**config.mk**
```make
export PLATFORM = asap7
export DESIGN_NAME = sprite_rom_arbiter
export DESIGN_NICKNAME = d
export VERILOG_FILES = /design/src/rtl/sprite_rom_arbiter.sv
export SDC_FILE = /design/constraint.sdc
export NUM_CORES = 1
export LEC_CHECK = 0
export BUFFER_PORTS_ARGS = -buffer_cell BUFx4_ASAP7_75t_R
export CAP_MARGIN = 30
export CORE_MARGIN = 2.5
export CORE_UTILIZATION = 51
export CORNER = TC
export DETAILED_ROUTE_END_ITERATION = 6
export MAX_ROUTING_LAYER = M5
export PLACE_DENSITY = 0.77
export SYNTH_ARGS = -nofsm -noshare
export SYNTH_HDL_FRONTEND = slang
export SYNTH_SLANG_ARGS = --single-unit
```
**constraint.sdc**
```tcl
# times in ps, capacitances in fF
create_clock -name clk -period 400 [get_ports clk]
set_clock_uncertainty 10 [all_clocks]
set_input_delay 60 -clock clk [delete_from_list [all_inputs] [get_ports clk]]
set_output_delay 60 -clock clk [all_outputs]
set_load 2 [all_outputs]
```
**src/rtl/sprite_rom_arbiter.sv**
```systemverilog
// Round-robin arbiter multiplexing one synchronous sprite ROM port across renderers.
// Tracks each issued read with a tag pipeline and routes the returned pixel bit back.
module sprite_rom_arbiter #(
    parameter int NREQ    = 4,
    parameter int AW      = 8,
    parameter int TW      = 3,
    parameter int ROM_LAT = 1
) (
    input  logic                 clk,
    input  logic                 rst_n,
    input  logic                 i_flush,
    input  logic [NREQ-1:0]      i_req,
    input  logic [NREQ*AW-1:0]   i_addr,
    input  logic [NREQ*TW-1:0]   i_sel,
    output logic [NREQ-1:0]      o_gnt,
    output logic                 o_rom_en,
    output logic [AW-1:0]        o_rom_addr,
    output logic [TW-1:0]        o_rom_sel,
    input  logic                 i_rom_data,
    output logic [NREQ-1:0]      o_color,
    output logic [NREQ-1:0]      o_valid
);
    localparam int             PW      = (NREQ > 1) ? $clog2(NREQ) : 1;
    localparam logic [PW-1:0]  LAST_ID = PW'(NREQ - 1);

    logic [NREQ-1:0][AW-1:0]   w_addr;
    logic [NREQ-1:0][TW-1:0]   w_sel;
    logic [NREQ-1:0]           w_eff;
    logic                      w_found;
    logic [PW-1:0]             w_win;
    logic [PW-1:0]             w_idx;
    logic                      w_ret;

    logic [PW-1:0]             r_last;
    // Stage 0 is the issue stage (mirrors o_rom_en); stage ROM_LAT lines up with i_rom_data.
    logic [ROM_LAT:0]          r_tag_vld;
    logic [ROM_LAT:0][PW-1:0]  r_tag_id;

    assign w_addr = i_addr;
    assign w_sel  = i_sel;

    // Search starts just after the last winner and wraps explicitly, so any NREQ works.
    always_comb begin
        w_eff   = i_req & ~o_gnt;
        w_found = 1'b0;
        w_win   = '0;
        w_idx   = r_last;
        for (int i = 0; i < NREQ; i++) begin
            w_idx = (w_idx == LAST_ID) ? '0 : w_idx + PW'(1);
            if (!w_found && w_eff[w_idx]) begin
                w_found = 1'b1;
                w_win   = w_idx;
            end
        end
    end

    always_ff @(posedge clk or negedge rst_n) begin
        if (!rst_n) begin
            o_gnt      <= '0;
            o_rom_addr <= '0;
            o_rom_sel  <= '0;
            r_last     <= LAST_ID;
            r_tag_vld  <= '0;
            r_tag_id   <= '0;
        end else begin
            o_gnt <= '0;
            if (w_found) begin
                o_gnt[w_win] <= 1'b1;
                o_rom_addr   <= w_addr[w_win];
                o_rom_sel    <= w_sel[w_win];
                r_last       <= w_win;
            end
            // Flush kills reads already issued; the grant made this cycle is still tracked.
            r_tag_vld <= {r_tag_vld[ROM_LAT-1:0] & {ROM_LAT{~i_flush}}, w_found};
            r_tag_id  <= {r_tag_id[ROM_LAT-1:0], w_win};
        end
    end

    assign o_rom_en = r_tag_vld[0];
    assign w_ret    = r_tag_vld[ROM_LAT] & ~i_flush;

    always_ff @(posedge clk or negedge rst_n) begin
        if (!rst_n) begin
            o_color <= '0;
            o_valid <= '0;
        end else begin
            o_valid <= '0;
            if (w_ret) begin
                o_valid[r_tag_id[ROM_LAT]] <= 1'b1;
                o_color[r_tag_id[ROM_LAT]] <= i_rom_data;
            end
        end
    end
endmodule

```
**asap7_excerpts/config.mk**
```make
# Excerpt of asap7/config.mk
# The design's config.mk overrides what is set with ?=.
export DONT_USE_CELLS          = *x1p*_ASAP7* *xp*_ASAP7*
export DONT_USE_CELLS          += SDF* ICG*
export PLACE_DENSITY ?= 0.60
export MIN_ROUTING_LAYER       ?= M2
export MIN_CLK_ROUTING_LAYER   ?= M4
export MAX_ROUTING_LAYER       ?= M7
```
**asap7_excerpts/tech.lef**
```lef
# Excerpt of asap7/lef/asap7_tech_1x_201209.lef
LAYER M2
  TYPE ROUTING ;
  DIRECTION HORIZONTAL ;
  WIDTH 0.018 ;
  PITCH 0.045 0.036 ;
END M2
LAYER M3
  TYPE ROUTING ;
  DIRECTION VERTICAL ;
  PITCH 0.036 ;
  WIDTH 0.018 ;
END M3
LAYER M4
  TYPE ROUTING ;
  DIRECTION HORIZONTAL ;
  PITCH 0.048 ;
  WIDTH 0.024 ;
END M4
LAYER M5
  TYPE ROUTING ;
  DIRECTION VERTICAL ;
  PITCH 0.048 ;
  WIDTH 0.024 ;
END M5
LAYER M6
  TYPE ROUTING ;
  DIRECTION HORIZONTAL ;
  PITCH 0.064 ;
  WIDTH 0.032 ;
END M6
LAYER M7
  TYPE ROUTING ;
  DIRECTION VERTICAL ;
  PITCH 0.064 ;
  WIDTH 0.032 ;
  TYPE ROUTING ;
  DIRECTION VERTICAL ;
END M7
# Excerpt of asap7/lef/asap7sc7p5t_28_R_1x_220121a.lef
SITE asap7sc7p5t
  CLASS CORE ;
  SIZE 0.054 BY 0.270 ;
END asap7sc7p5t
```
**asap7_excerpts/setRC.tcl**
```tcl
# Excerpt of asap7/setRC.tcl
# Resistance in kohm and capacitance in fF, per um of wire. Final timing uses extracted values instead.
set_layer_rc -layer M2 -resistance 4.62311E-02 -capacitance 1.84542E-01
set_layer_rc -layer M3 -resistance 3.63251E-02 -capacitance 1.53955E-01
set_layer_rc -layer M4 -resistance 2.03083E-02 -capacitance 1.89434E-01
set_layer_rc -layer M5 -resistance 1.93005E-02 -capacitance 1.71593E-01
set_layer_rc -layer M6 -resistance 1.18619E-02 -capacitance 1.76146E-01
set_layer_rc -layer M7 -resistance 1.25311E-02 -capacitance 1.47030E-01
set_wire_rc -signal -resistance 3.23151E-02 -capacitance 1.73323E-01
set_wire_rc -clock -resistance 5.13971E-02 -capacitance 1.44549E-01
```
**asap7_excerpts/cells.lib**
```liberty
/* Excerpt of the cell library that the flow read, with its values unchanged. Cells: for some kinds
   of gate, the type with the most total area after synthesis (run 1). It also covers part of the
   worst setup path after layout (run 1). Delay tables are given for some arcs of that path, cut to
   the rows and columns near its slews and loads. Where several tables fit an arc's edges, the
   slowest sets its delay; tables that set no delay on this path are left out. Units and nominal
   conditions, the same in each file, are given once. Other cells, attributes and tables are
   omitted. */
/* asap7/lib/NLDM/asap7sc7p5t_AO_RVT_TT_nldm_211120.lib.gz */
library (asap7sc7p5t_AO_RVT_TT_nldm_211120) {
  delay_model : table_lookup;
  capacitive_load_unit (1,ff);
  leakage_power_unit : "1pW";
  time_unit : "1ps";
  voltage_unit : "1V";
  nom_temperature : 25;
  nom_voltage : 0.7;
  operating_conditions (PVT_0P7V_25C) {
    process : 1;
    temperature : 25;
    voltage : 0.7;
  }
  lu_table_template (delay_template_7x7_x1) {
    variable_1 : input_net_transition;
    variable_2 : total_output_net_capacitance;
  }
  cell (AO221x1_ASAP7_75t_R) {
    area : 0.1458;
    leakage_power () {
      value : 116.07;
    }
    pin (Y) {
      direction : output;
      function : "(A1 * A2) + (B1 * B2) + (C)";
      max_capacitance : 46.08;
      timing () {
        related_pin : "C";
        timing_sense : positive_unate;
        timing_type : combinational;
        when : "(A1 * !A2 * B1 * !B2)";
        cell_fall (delay_template_7x7_x1) {
          index_1 ("5, 10, 20, 40");
          index_2 ("0.72, 1.44");
          values ( \
            "29.3357, 32.9187", \
            "30.5744, 34.1732", \
            "33.0316, 36.6469", \
            "37.7708, 41.3825" \
          );
        }
      }
    }
    pin (A1) {
      direction : input;
      capacitance : 0.47191;
      rise_capacitance : 0.464921;
      fall_capacitance : 0.47191;
    }
    pin (A2) {
      direction : input;
      capacitance : 0.437606;
      rise_capacitance : 0.435392;
      fall_capacitance : 0.437606;
    }
    pin (B1) {
      direction : input;
      capacitance : 0.517836;
      rise_capacitance : 0.517645;
      fall_capacitance : 0.517836;
    }
    pin (B2) {
      direction : input;
      capacitance : 0.484954;
      rise_capacitance : 0.484954;
      fall_capacitance : 0.479405;
    }
    pin (C) {
      direction : input;
      capacitance : 0.481658;
      rise_capacitance : 0.475252;
      fall_capacitance : 0.481658;
    }
  }
}
/* asap7/lib/NLDM/asap7sc7p5t_INVBUF_RVT_TT_nldm_220122.lib.gz */
library (asap7sc7p5t_INVBUF_RVT_TT_nldm_211120) {
  lu_table_template (delay_template_7x7_x1) {
    variable_1 : input_net_transition;
    variable_2 : total_output_net_capacitance;
  }
  cell (INVx1_ASAP7_75t_R) {
    area : 0.04374;
    pin (Y) {
      direction : output;
      function : "!A";
      max_capacitance : 46.08;
      timing () {
        related_pin : "A";
        timing_sense : negative_unate;
        timing_type : combinational;
        cell_fall (delay_template_7x7_x1) {
          index_1 ("20, 40, 80");
          index_2 ("0.72, 1.44");
          values ( \
            "10.1061, 13.3743", \
            "13.269, 17.8226", \
            "17.3575, 23.7179" \
          );
        }
      }
    }
    pin (A) {
      direction : input;
      capacitance : 0.619928;
      rise_capacitance : 0.619928;
      fall_capacitance : 0.619647;
    }
  }
}
/* asap7/lib/NLDM/asap7sc7p5t_OA_RVT_TT_nldm_211120.lib.gz */
library (asap7sc7p5t_OA_RVT_TT_nldm_211120) {
  lu_table_template (delay_template_7x7_x1) {
    variable_1 : input_net_transition;
    variable_2 : total_output_net_capacitance;
  }
  cell (OA211x2_ASAP7_75t_R) {
    area : 0.11664;
    pin (Y) {
      direction : output;
      function : "(A1 * B * C) + (A2 * B * C)";
      max_capacitance : 92.16;
      timing () {
        related_pin : "A2";
        timing_sense : positive_unate;
        timing_type : combinational;
        cell_fall (delay_template_7x7_x1) {
          index_1 ("80, 160, 320");
          index_2 ("1.44, 2.88");
          values ( \
            "53.2941, 57.3994", \
            "68.507, 72.948", \
            "90.3945, 95.163" \
          );
        }
      }
    }
    pin (A1) {
      direction : input;
      capacitance : 0.488092;
      rise_capacitance : 0.483123;
      fall_capacitance : 0.488092;
    }
    pin (A2) {
      direction : input;
      capacitance : 0.516908;
      rise_capacitance : 0.516651;
      fall_capacitance : 0.516908;
    }
    pin (B) {
      direction : input;
      capacitance : 0.393812;
      rise_capacitance : 0.393812;
      fall_capacitance : 0.387549;
    }
    pin (C) {
      direction : input;
      capacitance : 0.404454;
      rise_capacitance : 0.404454;
      fall_capacitance : 0.395856;
    }
  }
  cell (OA31x2_ASAP7_75t_R) {
    area : 0.2187;
    leakage_power () {
      value : 191.122;
    }
    pin (Y) {
      direction : output;
      function : "(A1 * B1) + (A2 * B1) + (A3 * B1)";
      max_capacitance : 92.16;
    }
    pin (A1) {
      direction : input;
      capacitance : 0.881756;
      rise_capacitance : 0.865563;
      fall_capacitance : 0.881756;
    }
    pin (A2) {
      direction : input;
      capacitance : 0.886317;
      rise_capacitance : 0.871746;
      fall_capacitance : 0.886317;
    }
    pin (A3) {
      direction : input;
      capacitance : 1.06364;
      rise_capacitance : 1.06364;
      fall_capacitance : 1.06217;
    }
    pin (B1) {
      direction : input;
      capacitance : 0.5018;
      rise_capacitance : 0.5018;
      fall_capacitance : 0.494049;
    }
  }
}
/* asap7/lib/NLDM/asap7sc7p5t_SEQ_RVT_TT_nldm_220123.lib */
library (asap7sc7p5t_SEQ_RVT_TT_nldm_220123) {
  lu_table_template (delay_template_7x7) {
    variable_1 : input_net_transition;
    variable_2 : total_output_net_capacitance;
  }
  cell (DFFASRHQNx1_ASAP7_75t_R) {
    area : 0.37908;
    leakage_power () {
      value : 288.555;
    }
    pin (QN) {
      direction : output;
      function : "IQN";
      max_capacitance : 46.08;
      timing () {
        related_pin : "CLK";
        timing_sense : non_unate;
        timing_type : rising_edge;
        cell_rise (delay_template_7x7) {
          index_1 ("20, 40");
          index_2 ("2.88, 5.76");
          values ( \
            "70.0939, 84.197", \
            "75.668, 89.7751" \
          );
        }
      }
    }
    pin (CLK) {
      direction : input;
      capacitance : 0.462899;
      rise_capacitance : 0.462899;
      fall_capacitance : 0.461096;
    }
    pin (D) {
      direction : input;
      capacitance : 0.561679;
      rise_capacitance : 0.561679;
      fall_capacitance : 0.558755;
    }
    pin (RESETN) {
      direction : input;
      capacitance : 0.73979;
      rise_capacitance : 0.73979;
      fall_capacitance : 0.737324;
    }
    pin (SETN) {
      direction : input;
      capacitance : 1.07945;
      rise_capacitance : 1.07724;
      fall_capacitance : 1.07945;
    }
    ff (IQN,IQNN) {
      clear : "!SETN";
      clocked_on : "CLK";
      next_state : "!D";
      preset : "!RESETN";
    }
  }
}
/* asap7/lib/NLDM/asap7sc7p5t_SIMPLE_RVT_TT_nldm_211120.lib.gz */
library (asap7sc7p5t_SIMPLE_RVT_TT_nldm_211120) {
  lu_table_template (delay_template_7x7_x1) {
    variable_1 : input_net_transition;
    variable_2 : total_output_net_capacitance;
  }
  cell (AND3x1_ASAP7_75t_R) {
    area : 0.08748;
    pin (Y) {
      direction : output;
      function : "(A * B * C)";
      max_capacitance : 46.08;
      timing () {
        related_pin : "C";
        timing_sense : positive_unate;
        timing_type : combinational;
        cell_fall (delay_template_7x7_x1) {
          index_1 ("20, 40, 80, 160");
          index_2 ("5.76, 11.52, 23.04, 46.08");
          values ( \
            "37.596, 56.3429, 93.7186, 168.351", \
            "43.3522, 62.1222, 99.5001, 174.129", \
            "51.1135, 69.9449, 107.366, 182.001", \
            "61.8455, 80.6515, 118.115, 192.813" \
          );
        }
      }
    }
    pin (A) {
      direction : input;
      capacitance : 0.589755;
      rise_capacitance : 0.589102;
      fall_capacitance : 0.589755;
    }
    pin (B) {
      direction : input;
      capacitance : 0.553015;
      rise_capacitance : 0.553015;
      fall_capacitance : 0.541101;
    }
    pin (C) {
      direction : input;
      capacitance : 0.55229;
      rise_capacitance : 0.55229;
      fall_capacitance : 0.539277;
    }
  }
  cell (OR4x1_ASAP7_75t_R) {
    area : 0.10206;
    pin (Y) {
      direction : output;
      function : "(A) + (B) + (C) + (D)";
      max_capacitance : 46.08;
      timing () {
        related_pin : "D";
        timing_sense : positive_unate;
        timing_type : combinational;
        cell_fall (delay_template_7x7_x1) {
          index_1 ("10, 20, 40");
          index_2 ("2.88, 5.76, 11.52");
          values ( \
            "48.3407, 59.393, 79.099", \
            "50.2253, 61.2706, 80.98", \
            "53.5922, 64.6341, 84.3385" \
          );
        }
      }
    }
    pin (A) {
      direction : input;
      capacitance : 0.596175;
      rise_capacitance : 0.596175;
      fall_capacitance : 0.592498;
    }
    pin (B) {
      direction : input;
      capacitance : 0.551855;
      rise_capacitance : 0.541074;
      fall_capacitance : 0.551855;
    }
    pin (C) {
      direction : input;
      capacitance : 0.547777;
      rise_capacitance : 0.537029;
      fall_capacitance : 0.547777;
    }
    pin (D) {
      direction : input;
      capacitance : 0.567232;
      rise_capacitance : 0.554792;
      fall_capacitance : 0.567232;
    }
  }
}
```
* Use of the excerpt's cells after synthesis (run 1) *
cells by type
  cell              number  area (um2)
  DFFASRHQNx1       31      11.751
  OA31x2            11      2.406
  AO221x1           12      1.750
  INVx1             34      1.487
  OR4x1             14      1.429
  OA211x2           12      1.400
  AND3x1            9       0.787
  other types (19)  72      6.794
  total             195     27.804

* Cell delays on the worst setup path of the routed design (run 1) *
Loads are pin plus wire capacitance. Wire resistance can move a delay away from a plain table lookup.

start of the path
  kind = register -> register
  clock arrival at the launching flip-flop = 52.3 ps

arc by arc
  cell         pins     transitions  wire delay to the input (ps)  input slew (ps)  fanout  output load (fF)  cell delay (ps)
  DFFASRHQNx1  CLK->QN  rise->rise   0.0                           34.5             5       4.33              80.8
  INVx1        A->Y     rise->fall   1.0                           53.9             2       1.30              18.8
  OR4x1        D->Y     fall->fall   0.1                           21.0             12      8.03              68.3
  AND3x1       C->Y     fall->fall   0.6                           66.7             16      11.82             67.5
  OA211x2      A2->Y    fall->fall   1.9                           88.4             1       0.87              53.2
  AO221x1      C->Y     fall->fall   0.1                           14.2             1       0.67              31.3

at the end point
  arrival = 376.0 ps
  data required time = 437.4 ps
  path slack = 61.4 ps

==> results.toml, run 1 <==
[drt]
dr.pass1.iters = 4
drc = 0
wl_m2_microns = 256
drtIter0Drc = 85
totalWireLength_microns = 743
drtAntennaViolNets = 0
wl_per_cell_microns = 2.129
highest_layer = "M5"
num_vias = 2277
routed_via_density = 6.524
dr_wl_m4_microns = 114
wl_m3_microns = 293

[power_and_ir_drop]
cellLeakagePower_nw = 26.85
p_per_area_nw_per_um2 = 15260
peakVddDrop_uv = 3503

[die]
pin_count = 76
core_area_sq_um = 51.55
dieArea_sq_um = 153.3
die_x_microns = 12.38
initial_core_util = 0.5393
placementRows = 26
die_h_microns = 12.38

[clock_network]
postCtsSetupBuffers = 0
clock_path_buffers = 2
cts_tree = "built"
cts_buffers = 5
clk_pin_slew_ps = 35
root_buffer = "BUFx2"
clock_latency_ps = 52
cts_sinks = 31
cts_resized = 0
hold_buffers = 0
cts-htree-levels = 2

[synth]
syn_inst = 195
ys_seq_area_frac = 0.4227
yosys_warnings = 1
syn_area_per_cell_sq_um = 0.1426
ys_ff_latch = 31
yosysUniqueCellTypes = 26
synth_area_sq_um = 27.80

[sta]
final-setup-viol-count = 0
hold_viol = 0
whs_ps = 4.083
fmax_ghz = 2.954
slew_headroom = 0.6416
rsz0062_at_grt = "no"
tns_ps = 0
layout_min_cycle_time_ps = 338.6
post-route-period-util = 0.8464
tightest_slew_ps = 114.7
slew_viol_final = 0

[final_layout]
drive_gt1_frac = 0.4545
area_growth_syn_to_layout_pct = 37.28
diodes = 0
n_fill_cell = 282
fin_nets = 348
fin_util = 0.7404

[setup_path]
slowest_stage = "DFFASRHQNx1"
crit_chain = "INVx1 > OR4x1 > AND3x1 > OA211x2 > AO221x1"
ff2ff_path_depth = 5
reg2reg_slack_ps = 61
cpPeakStageDelay_ps = 81
cp-end-kind = "register"
crit_family = "simple AND/OR/NAND/NOR gates"
cp.arrival_ps = 376
worstPathMaxFanout = 16
path_class = "reg2reg"
r2r-end = "o_rom_addr[2]"
rr_startpoint = "o_gnt[3]"
startpoint_type = "register"
required_ps = 437
cp_num_buf_inv = 1

[grt]
grt_pass1_vias = 2054
grt_max_degree = 32
gr-total-overflow = 0
grtUsageTotal = 0.07487
grt_pass1_wl_mm = 1.102

[placement]
dp_hpwl_microns = 610.3
portBuffers = 75
place_congestion = 0.5813

[hold_path]
hp-class = "in2async"

[outcome]
status = "completed"

[flow_run]
cap_violations = 0
[flip-flops by register name (all words and copies together) (netlist names)]
register,count
r_last,2
o_gnt,4
o_color,4
r_tag_vld,2
o_rom_addr,8
o_valid,4
r_tag_id,4
o_rom_sel,3
[where the power goes]
group          switching [mW]  internal, mW
clock network          0.0350        0.0258
registers              0.0254         0.146
logic                   0.162         0.188
[cell usage in the layout, fill, tap and decap left out, drive strengths merged]
cell type / netlist / layout
BUF: 16 / 86
INV: 35 / 37
DFFASRHQN: 31 / 31
TIEHI: 1 / 31
OR4: 14 / 14
AO221: 12 / 12
OA211: 12 / 12
OA21: 12 / 12
AND4: 11 / 11
OA31: 11 / 11
AND2: 9 / 9
AND3: 9 / 9
AO21: 6 / 6
NOR2: 6 / 6
NAND2: 3 / 3
NAND3: 1 / 1
AO32: 1 / 1
AOI221: 1 / 1
AOI22: 1 / 1
OR3: 1 / 1
AO22: 1 / 1
OR2: 1 / 1
[cell families (layout without fill, tap and decap cells)]
kind of cell    count (synthesis)  after routing  share of synthesized area
flops                          31             31                     0.4227
compound gates                 57             57                     0.2847
buf+inv                        51            123                     0.1023
other cells                     1             31                   0.001573
simple gates                   55             55                     0.1888
[cell usage after synthesis]
cell	number	area, sq um
INVx1	34	1.487
DFFASRHQNx1	31	11.75
OR4x1	14	1.429
BUFx2	13	0.9477
AO221x1	12	1.750
OA211x2	12	1.400
OA21x2	12	1.225
AND4x1	11	1.123
OA31x2	11	2.406
AND2x2	9	0.7873
AND3x1	9	0.7873
AO21x1	6	0.5249
NOR2x1	6	0.5249
NAND2x1	3	0.2624
AO22x2	1	0.1458
AO32x1	1	0.1166
AOI221x1	1	0.2041
AOI22x1	1	0.1458
BUFx3	1	0.08748
BUFx4f	1	0.1166
BUFx6f	1	0.1458
INVx2	1	0.05832
NAND3x1	1	0.1604
OR2x2	1	0.08748
OR3x1	1	0.08748
TIEHIx1	1	0.04374
[layout make-up]
type	instances	area [sq um]	share of cell area
repair buffers	80	8.092	0.2120
well taps	52	1.516	0.03973
clock inverters	2	0.1750	0.004584
clock buffers	6	0.5686	0.01490
multi-input cells	112	13.17	0.3449
flip-flops and latches	31	11.75	0.3079
tie cells	31	1.356	0.03552
inverters	35	1.545	0.04049
[per-stage QoR]
stage                     cell area, sq um  worst slack, ps  total power, mW  std cells
after global placement               37.43            69.95           0.5233        341
after detailed placement             37.43            69.98           0.5254        341
final                                38.17            61.43           0.5825        349
after CTS                            38.17            63.88           0.5838        349
after floorplan                      29.12            106.2           0.4388        225
after global routing                 38.17            51.24           0.6050        349
[per-layer routing]
layer	up-vias	GRT usage
M1	874	-
M2	1173	0.1236
M3	177	0.09442
M4	53	0.03300
M5	0	0.03503
M6	0	-
M7	-	-
[worst max path at each step]
stage | from | end | cells past startpoint
floorplan | o_gnt[2] | o_rom_addr[3] | 6
global placement | i_req[3] | o_rom_addr[0] | 6
detailed placement | i_req[2] | o_rom_addr[0] | 7
CTS | o_gnt[3] | o_rom_addr[2] | 5
global route | o_gnt[3] | o_rom_addr[3] | 5
finish | o_gnt[3] | o_rom_addr[2] | 5
[worst register-to-register path, stage delays in order (launching register included)]
cell	delay, ps
DFFASRHQNx1	81
INVx1	20
OR4x1	68
AND3x1	68
OA211x2	55
AO221x1	31
No activity file was read; power rests on OpenSTA's default activity.
==> run 2, diff against run 1 <==
- ABC_AREA: not set -> 1
- PLACE_DENSITY: 0.77 -> 0.75
- clock period: 400 -> 330 ps (I/O delays scaled with it)
==> run 2 against run 1 <==
Effect of this change: the flow now finishes with violations (setup timing); final cell count grew 30%; global-route usage is 0.41 points higher; synthesized cell count increased by 32%; final area rose by 27%; clock-buffer cell count rose by 1.
==> results.toml, run 2 <==
[setup_path]
slowest_stage = "DFFASRHQNx1"
path_class = "reg2reg"
required_ps = 354
cp_num_buf_inv = 3
cp-end-kind = "register"
cp_common_cell = "AOI21x1"
worstPathMaxFanout = 8
crit_chain = "BUFx6f > INVx6 > AOI21x1 > OAI21x1 > NAND2x2 > NAND2x2 > NOR2x2 > AOI21x1 > BUFx6f > OAI21x1 > AOI21x1 > NOR2x1 > AOI21x1"
startpoint_type = "register"
cpPeakStageDelay_ps = 64
crit_family = "compound AO/OA/AOI/OAI gates"
cp.arrival_ps = 377

[final_layout]
drive_gt1_frac = 0.3611
top_register = "o_rom_addr"
diodes = 0
ff_latch_area_sq_um = 11.75
area_growth_syn_to_layout_pct = 41.65
n_fill_cell = 357
fin_util = 0.7623
layout_common_cells = "BUFx4, INVx1, AOI21x1, DFFASRHQNx1, TIEHIx1"
final_cells = 454
layout_commonest_cell = "BUFx4"
largest_reg_flops = 8
fin_nets = 448
multi_input_area_sq_um = 18.31

[synth]
syn_area_per_cell_sq_um = 0.1323
async_flop_share = 1.000
ys_ff_latch = 31
yosysTopAreaCellShare = 0.3443
synth_area_sq_um = 34.13
yosys_warnings = 1
yosys-top-cells-area = "DFFASRHQNx1, AOI21x1, OAI21x1"
yosysMostFrequentCell = "INVx1"
syn_inst = 258
synthFlopType = "DFFASRHQNx1"
synthTopCellsByCount = "INVx1, AOI21x1, DFFASRHQNx1, OAI21x1, NOR2x1"
ys_seq_area_frac = 0.3443
yosysUniqueCellTypes = 26
yosys.area.top_type = "DFFASRHQNx1"

[clock_network]
cts_buffers = 5
cts_tree = "built"
root_buffer = "BUFx2"
clock_path_buffers = 2
cts-htree-levels = 2
clk_pin_slew_ps = 29
cts_sinks = 31
clock_latency_ps = 50

[die]
core_area_sq_um = 63.42
placementRows = 29
initial_core_util = 0.5382
pin_count = 76
die_h_microns = 13.18
die_x_microns = 13.18
dieArea_sq_um = 173.7

[placement]
portBuffers = 75
place_ws_ps = -26.58
place_congestion = 0.5722
dp_hpwl_microns = 731.8
dp.cells = 442

[drt]
routed_via_density = 5.850
num_vias = 2656
dr.pass1.iters = 4
drc = 0
drtAntennaViolNets = 0
totalWireLength_microns = 860
wl_per_cell_microns = 1.894
drtIter0Drc = 61

[outcome]
status = "finished, violations left"
violations = "setup timing"

[sta]
tns_ps = -246.5
setup_ws_ps = -23.36
rsz0062_at_grt = "yes"
post-route-period-util = 1.071
layout_min_cycle_time_ps = 353.4
tightest_slew_ps = 78.42
hold_viol = 0
final-setup-viol-count = 13
slew_headroom = 0.7549
slew_viol_final = 0
fmax_ghz = 2.830

[grt]
grt_pass1_wl_mm = 1.364
gr-total-overflow = 0
grt_pass1_vias = 2672
grt_max_degree = 32
grtUsageTotal = 0.07893

[flow_run]
cap_violations = 0

[hold_path]
hp-class = "in2reg"
-- run 2: kinds of logic after synthesis --
kind of cell	share of synthesized area
buffers and inverters	0.1213
XOR/XNOR	0.009825
AND/OR/NAND/NOR	0.2601
flip-flops	0.3443
AO/OA/AOI/OAI	0.2631
other	0.001282
-- run 2: per-stage QoR --
stage | instance area (sq um) | hold WS, ps
floorplan | 35.88 | 12.83
global placement | 47.06 | 37.08
detailed placement | 47.06 | 36.91
CTS | 48.43 | 1.310
global route | 48.35 | 0.2136
finish | 48.35 | 1.968
-- run 2: worst paths after layout --
| check | start | to | slack, ps | cells past startpoint |
|---|---|---|---|---|
| hold / removal | i_flush | r_tag_vld[1] | 2 | 2 |
| max in group asynchronous | rst_n | r_last[0] | 248 | 2 |
| min in group asynchronous | rst_n | o_valid[3] | 12 | 2 |
| setup reg to reg | r_last[0] | o_rom_addr[1] | -23 | 13 |
| setup / recovery | r_last[0] | o_rom_addr[1] | -23 | 13 |
| hold reg to reg | r_tag_id[0] | r_tag_id[2] | 31 | 1 |
-- run 2: area by class of cell --
type | instances | area share
clock buffer | 7 | 0.01538
multi-input combinational | 159 | 0.3788
sequential | 31 | 0.2431
tie | 31 | 0.02805
tap | 58 | 0.03498
inverter | 50 | 0.04825
timing repair buffer | 118 | 0.2515
-- run 2: timing repair --
item | 4_1_cts | 5_1_grt
endpoints found under the setup margin | 13 | 16
resized for setup | 4 | 0
setup buffers | 3 | 0
endpoints found under the hold margin | 24 | 0
gates cloned | 2 | 0
pin swaps | 6 | 13
hold buffers | 1 | 0
-- run 2: worst reg2reg max path, stage by stage (launching register included) --
cell,delay (ps)
DFFASRHQNx1,64
BUFx6f,28
INVx6,15
AOI21x1,17
OAI21x1,25
NAND2x2,20
NAND2x2,17
NOR2x2,16
AOI21x1,33
BUFx6f,32
OAI21x1,15
AOI21x1,15
NOR2x1,15
AOI21x1,14
-- run 2: per-layer routing --
layer,routed length (microns),vias to the layer above,part of all wire,global-route usage
M5,48,0,0.056,0.02419
M4,133,34,0.15,0.04145
M1,-,1071,-,-
M2,276,1409,0.32,0.1134
M6,0,0,0,-
M3,402,142,0.47,0.1184
M7,0,-,0,-
Power of run 2 is left out: the tool's default activity adds up to more than one toggle a clock period on the data nets, which glitch-free logic cannot reach.
==> run 3, diff against run 2 <==
- CTS_CLUSTER_SIZE: not set -> 16
- SETUP_SLACK_MARGIN: not set -> 5.0
==> run 3 against run 2 <==
Effect of this change: die area unchanged; final area increased by 0.21%; the flow still finishes with violations (setup timing); final cell count increased by 0.22%; clock-buffer cell count unchanged; setup slack improved by 0.46 ps; global-route usage unchanged; non-clock buffer count increased by 1; first-iteration DRC count decreased by 20%; hold slack improved by 0.15 ps; largest cell class unchanged; register-to-register slack about the same; critical path depth unchanged.
==> results.toml, run 3 (synthesis results as in run 2) <==
[drt]
routed_via_density = 5.914
num_vias = 2691
drc = 0
totalWireLength_microns = 862
wl_per_cell_microns = 1.895
drtAntennaViolNets = 0
drtIter0Drc = 49
dr.pass1.iters = 3

[die]
pin_count = 76
initial_core_util = 0.5382
placementRows = 29
die_x_microns = 13.18
dieArea_sq_um = 173.7
die_h_microns = 13.18
core_area_sq_um = 63.42

[grt]
grt_pass1_wl_mm = 1.364
grt_pass1_vias = 2672
gr-total-overflow = 0
grt_max_degree = 32
grtUsageTotal = 0.07893

[setup_path]
cp-startpoint = "r_last[0]"
rr_startpoint = "r_last[0]"
cp-end-kind = "register"
cp-endpoint = "o_rom_addr[1]"
path_class = "reg2reg"
worstPathMaxFanout = 8
required_ps = 354
cp.arrival_ps = 377
reg2reg_slack_ps = -23
startpoint_type = "register"
r2r-end = "o_rom_addr[1]"
ff2ff_path_depth = 13

[sta]
rsz0062_at_grt = "yes"
final-setup-viol-count = 14
slew_headroom = 0.7634
setup_ws_ps = -22.89
hold_viol = 0
layout_min_cycle_time_ps = 352.9
fmax_ghz = 2.834
post-route-period-util = 1.069
tightest_slew_ps = 75.72
slew_viol_final = 0

[hold_path]
hp-class = "in2reg"

[final_layout]
layout_commonest_cell = "BUFx4"
drive_gt1_frac = 0.3652
final_cells = 455
n_fill_cell = 353
diodes = 0
fin_nets = 449
area_growth_syn_to_layout_pct = 41.95
largest_reg_flops = 8
layout_common_cells = "BUFx4, INVx1, AOI21x1, DFFASRHQNx1, TIEHIx1"
top_register = "o_rom_addr"

[clock_network]
cts_buffers = 5
cts_tree = "built"
clock_path_buffers = 2
root_buffer = "BUFx2"
cts-htree-levels = 2
clk_pin_slew_ps = 28
cts_sinks = 31
clock_latency_ps = 50

[flow_run]
cap_violations = 0

[outcome]
status = "finished, violations left"
violations = "setup timing"

[placement]
place_congestion = 0.5722
portBuffers = 75
dp_hpwl_microns = 731.8
dp.cells = 442
## run 3: cell types whose count changed in the layout (fill, tap and decap cells not counted), sizes merged
cell,before,now
BUF,125,126
## run 3: final cells by class
class / instances / area [sq um] / area share
Clock buffer: 7 / 0.7436 / 0.01535
Inverter: 50 / 2.347 / 0.04845
Multi-Input combinational cell: 159 / 18.31 / 0.3780
Sequential cell: 31 / 11.75 / 0.2426
Tap cell: 58 / 1.691 / 0.03491
Tie cell: 31 / 1.356 / 0.02799
Timing Repair Buffer: 119 / 12.25 / 0.2528
## run 3: stage by stage
step | instance area [sq um] | worst slack [ps] | setup TNS, ps | hold WS, ps | utilization
after floorplan | 35.88 | -9.887 | -95.66 | 12.83 | -
after global placement | 47.06 | -20.48 | -183.6 | 37.08 | 0.7421
after detailed placement | 47.06 | -26.58 | -231.2 | 36.91 | 0.7421
after CTS | 48.43 | -22.22 | -228.0 | 1.310 | 0.7637
after global routing | 48.45 | -37.39 | -443.4 | 0.2136 | 0.7639
final | 48.45 | -22.89 | -244.8 | 2.123 | 0.7639
## run 3: critical path, cell delays in order (launching register included)
cell and delay, ps:
DFFASRHQNx1 64, BUFx6f 28, INVx6 13, AOI21x1 17, OAI21x1 25, NAND2x2 20, NAND2x2 16, NOR2x2 16
AOI21x1 33, BUFx6f 32, OAI21x1 12, AOI21x1 15, NOR2x1 15, AOI21x1 14
## run 3: how the worst min path moves through the flow
stage,endpoint,slack [ps],cells after the start,startpoint
after floorplan,r_last[0],13,0,rst_n
after global placement,r_tag_id[2],37,1,r_tag_id[0]
after detailed placement,r_tag_id[2],37,1,r_tag_id[0]
after CTS,r_tag_vld[1],1,2,i_flush
after global routing,r_tag_vld[1],0.2,2,i_flush
final,r_tag_vld[1],2,2,i_flush
## run 3: what timing repair did
| item | CTS | global route |
|---|---|---|
| gates resized for setup | 4 | 1 |
| setup buffers | 3 | 1 |
| hold buffers | 1 | 0 |
| setup endpoints to repair | 14 | 17 |
| gates cloned | 2 | 0 |
| hold endpoints to repair | 24 | 0 |
| pin swaps | 6 | 13 |
## run 3: per-layer routing
layer | part of all wire | GRT usage | wire length (microns)
M2 | 0.32 | 0.1134 | 280
M4 | 0.15 | 0.04145 | 130
M6 | 0 | - | 0
M7 | 0 | - | 0
M3 | 0.47 | 0.1184 | 402
M5 | 0.057 | 0.02419 | 49
Power of run 3 is left out for the same reason.
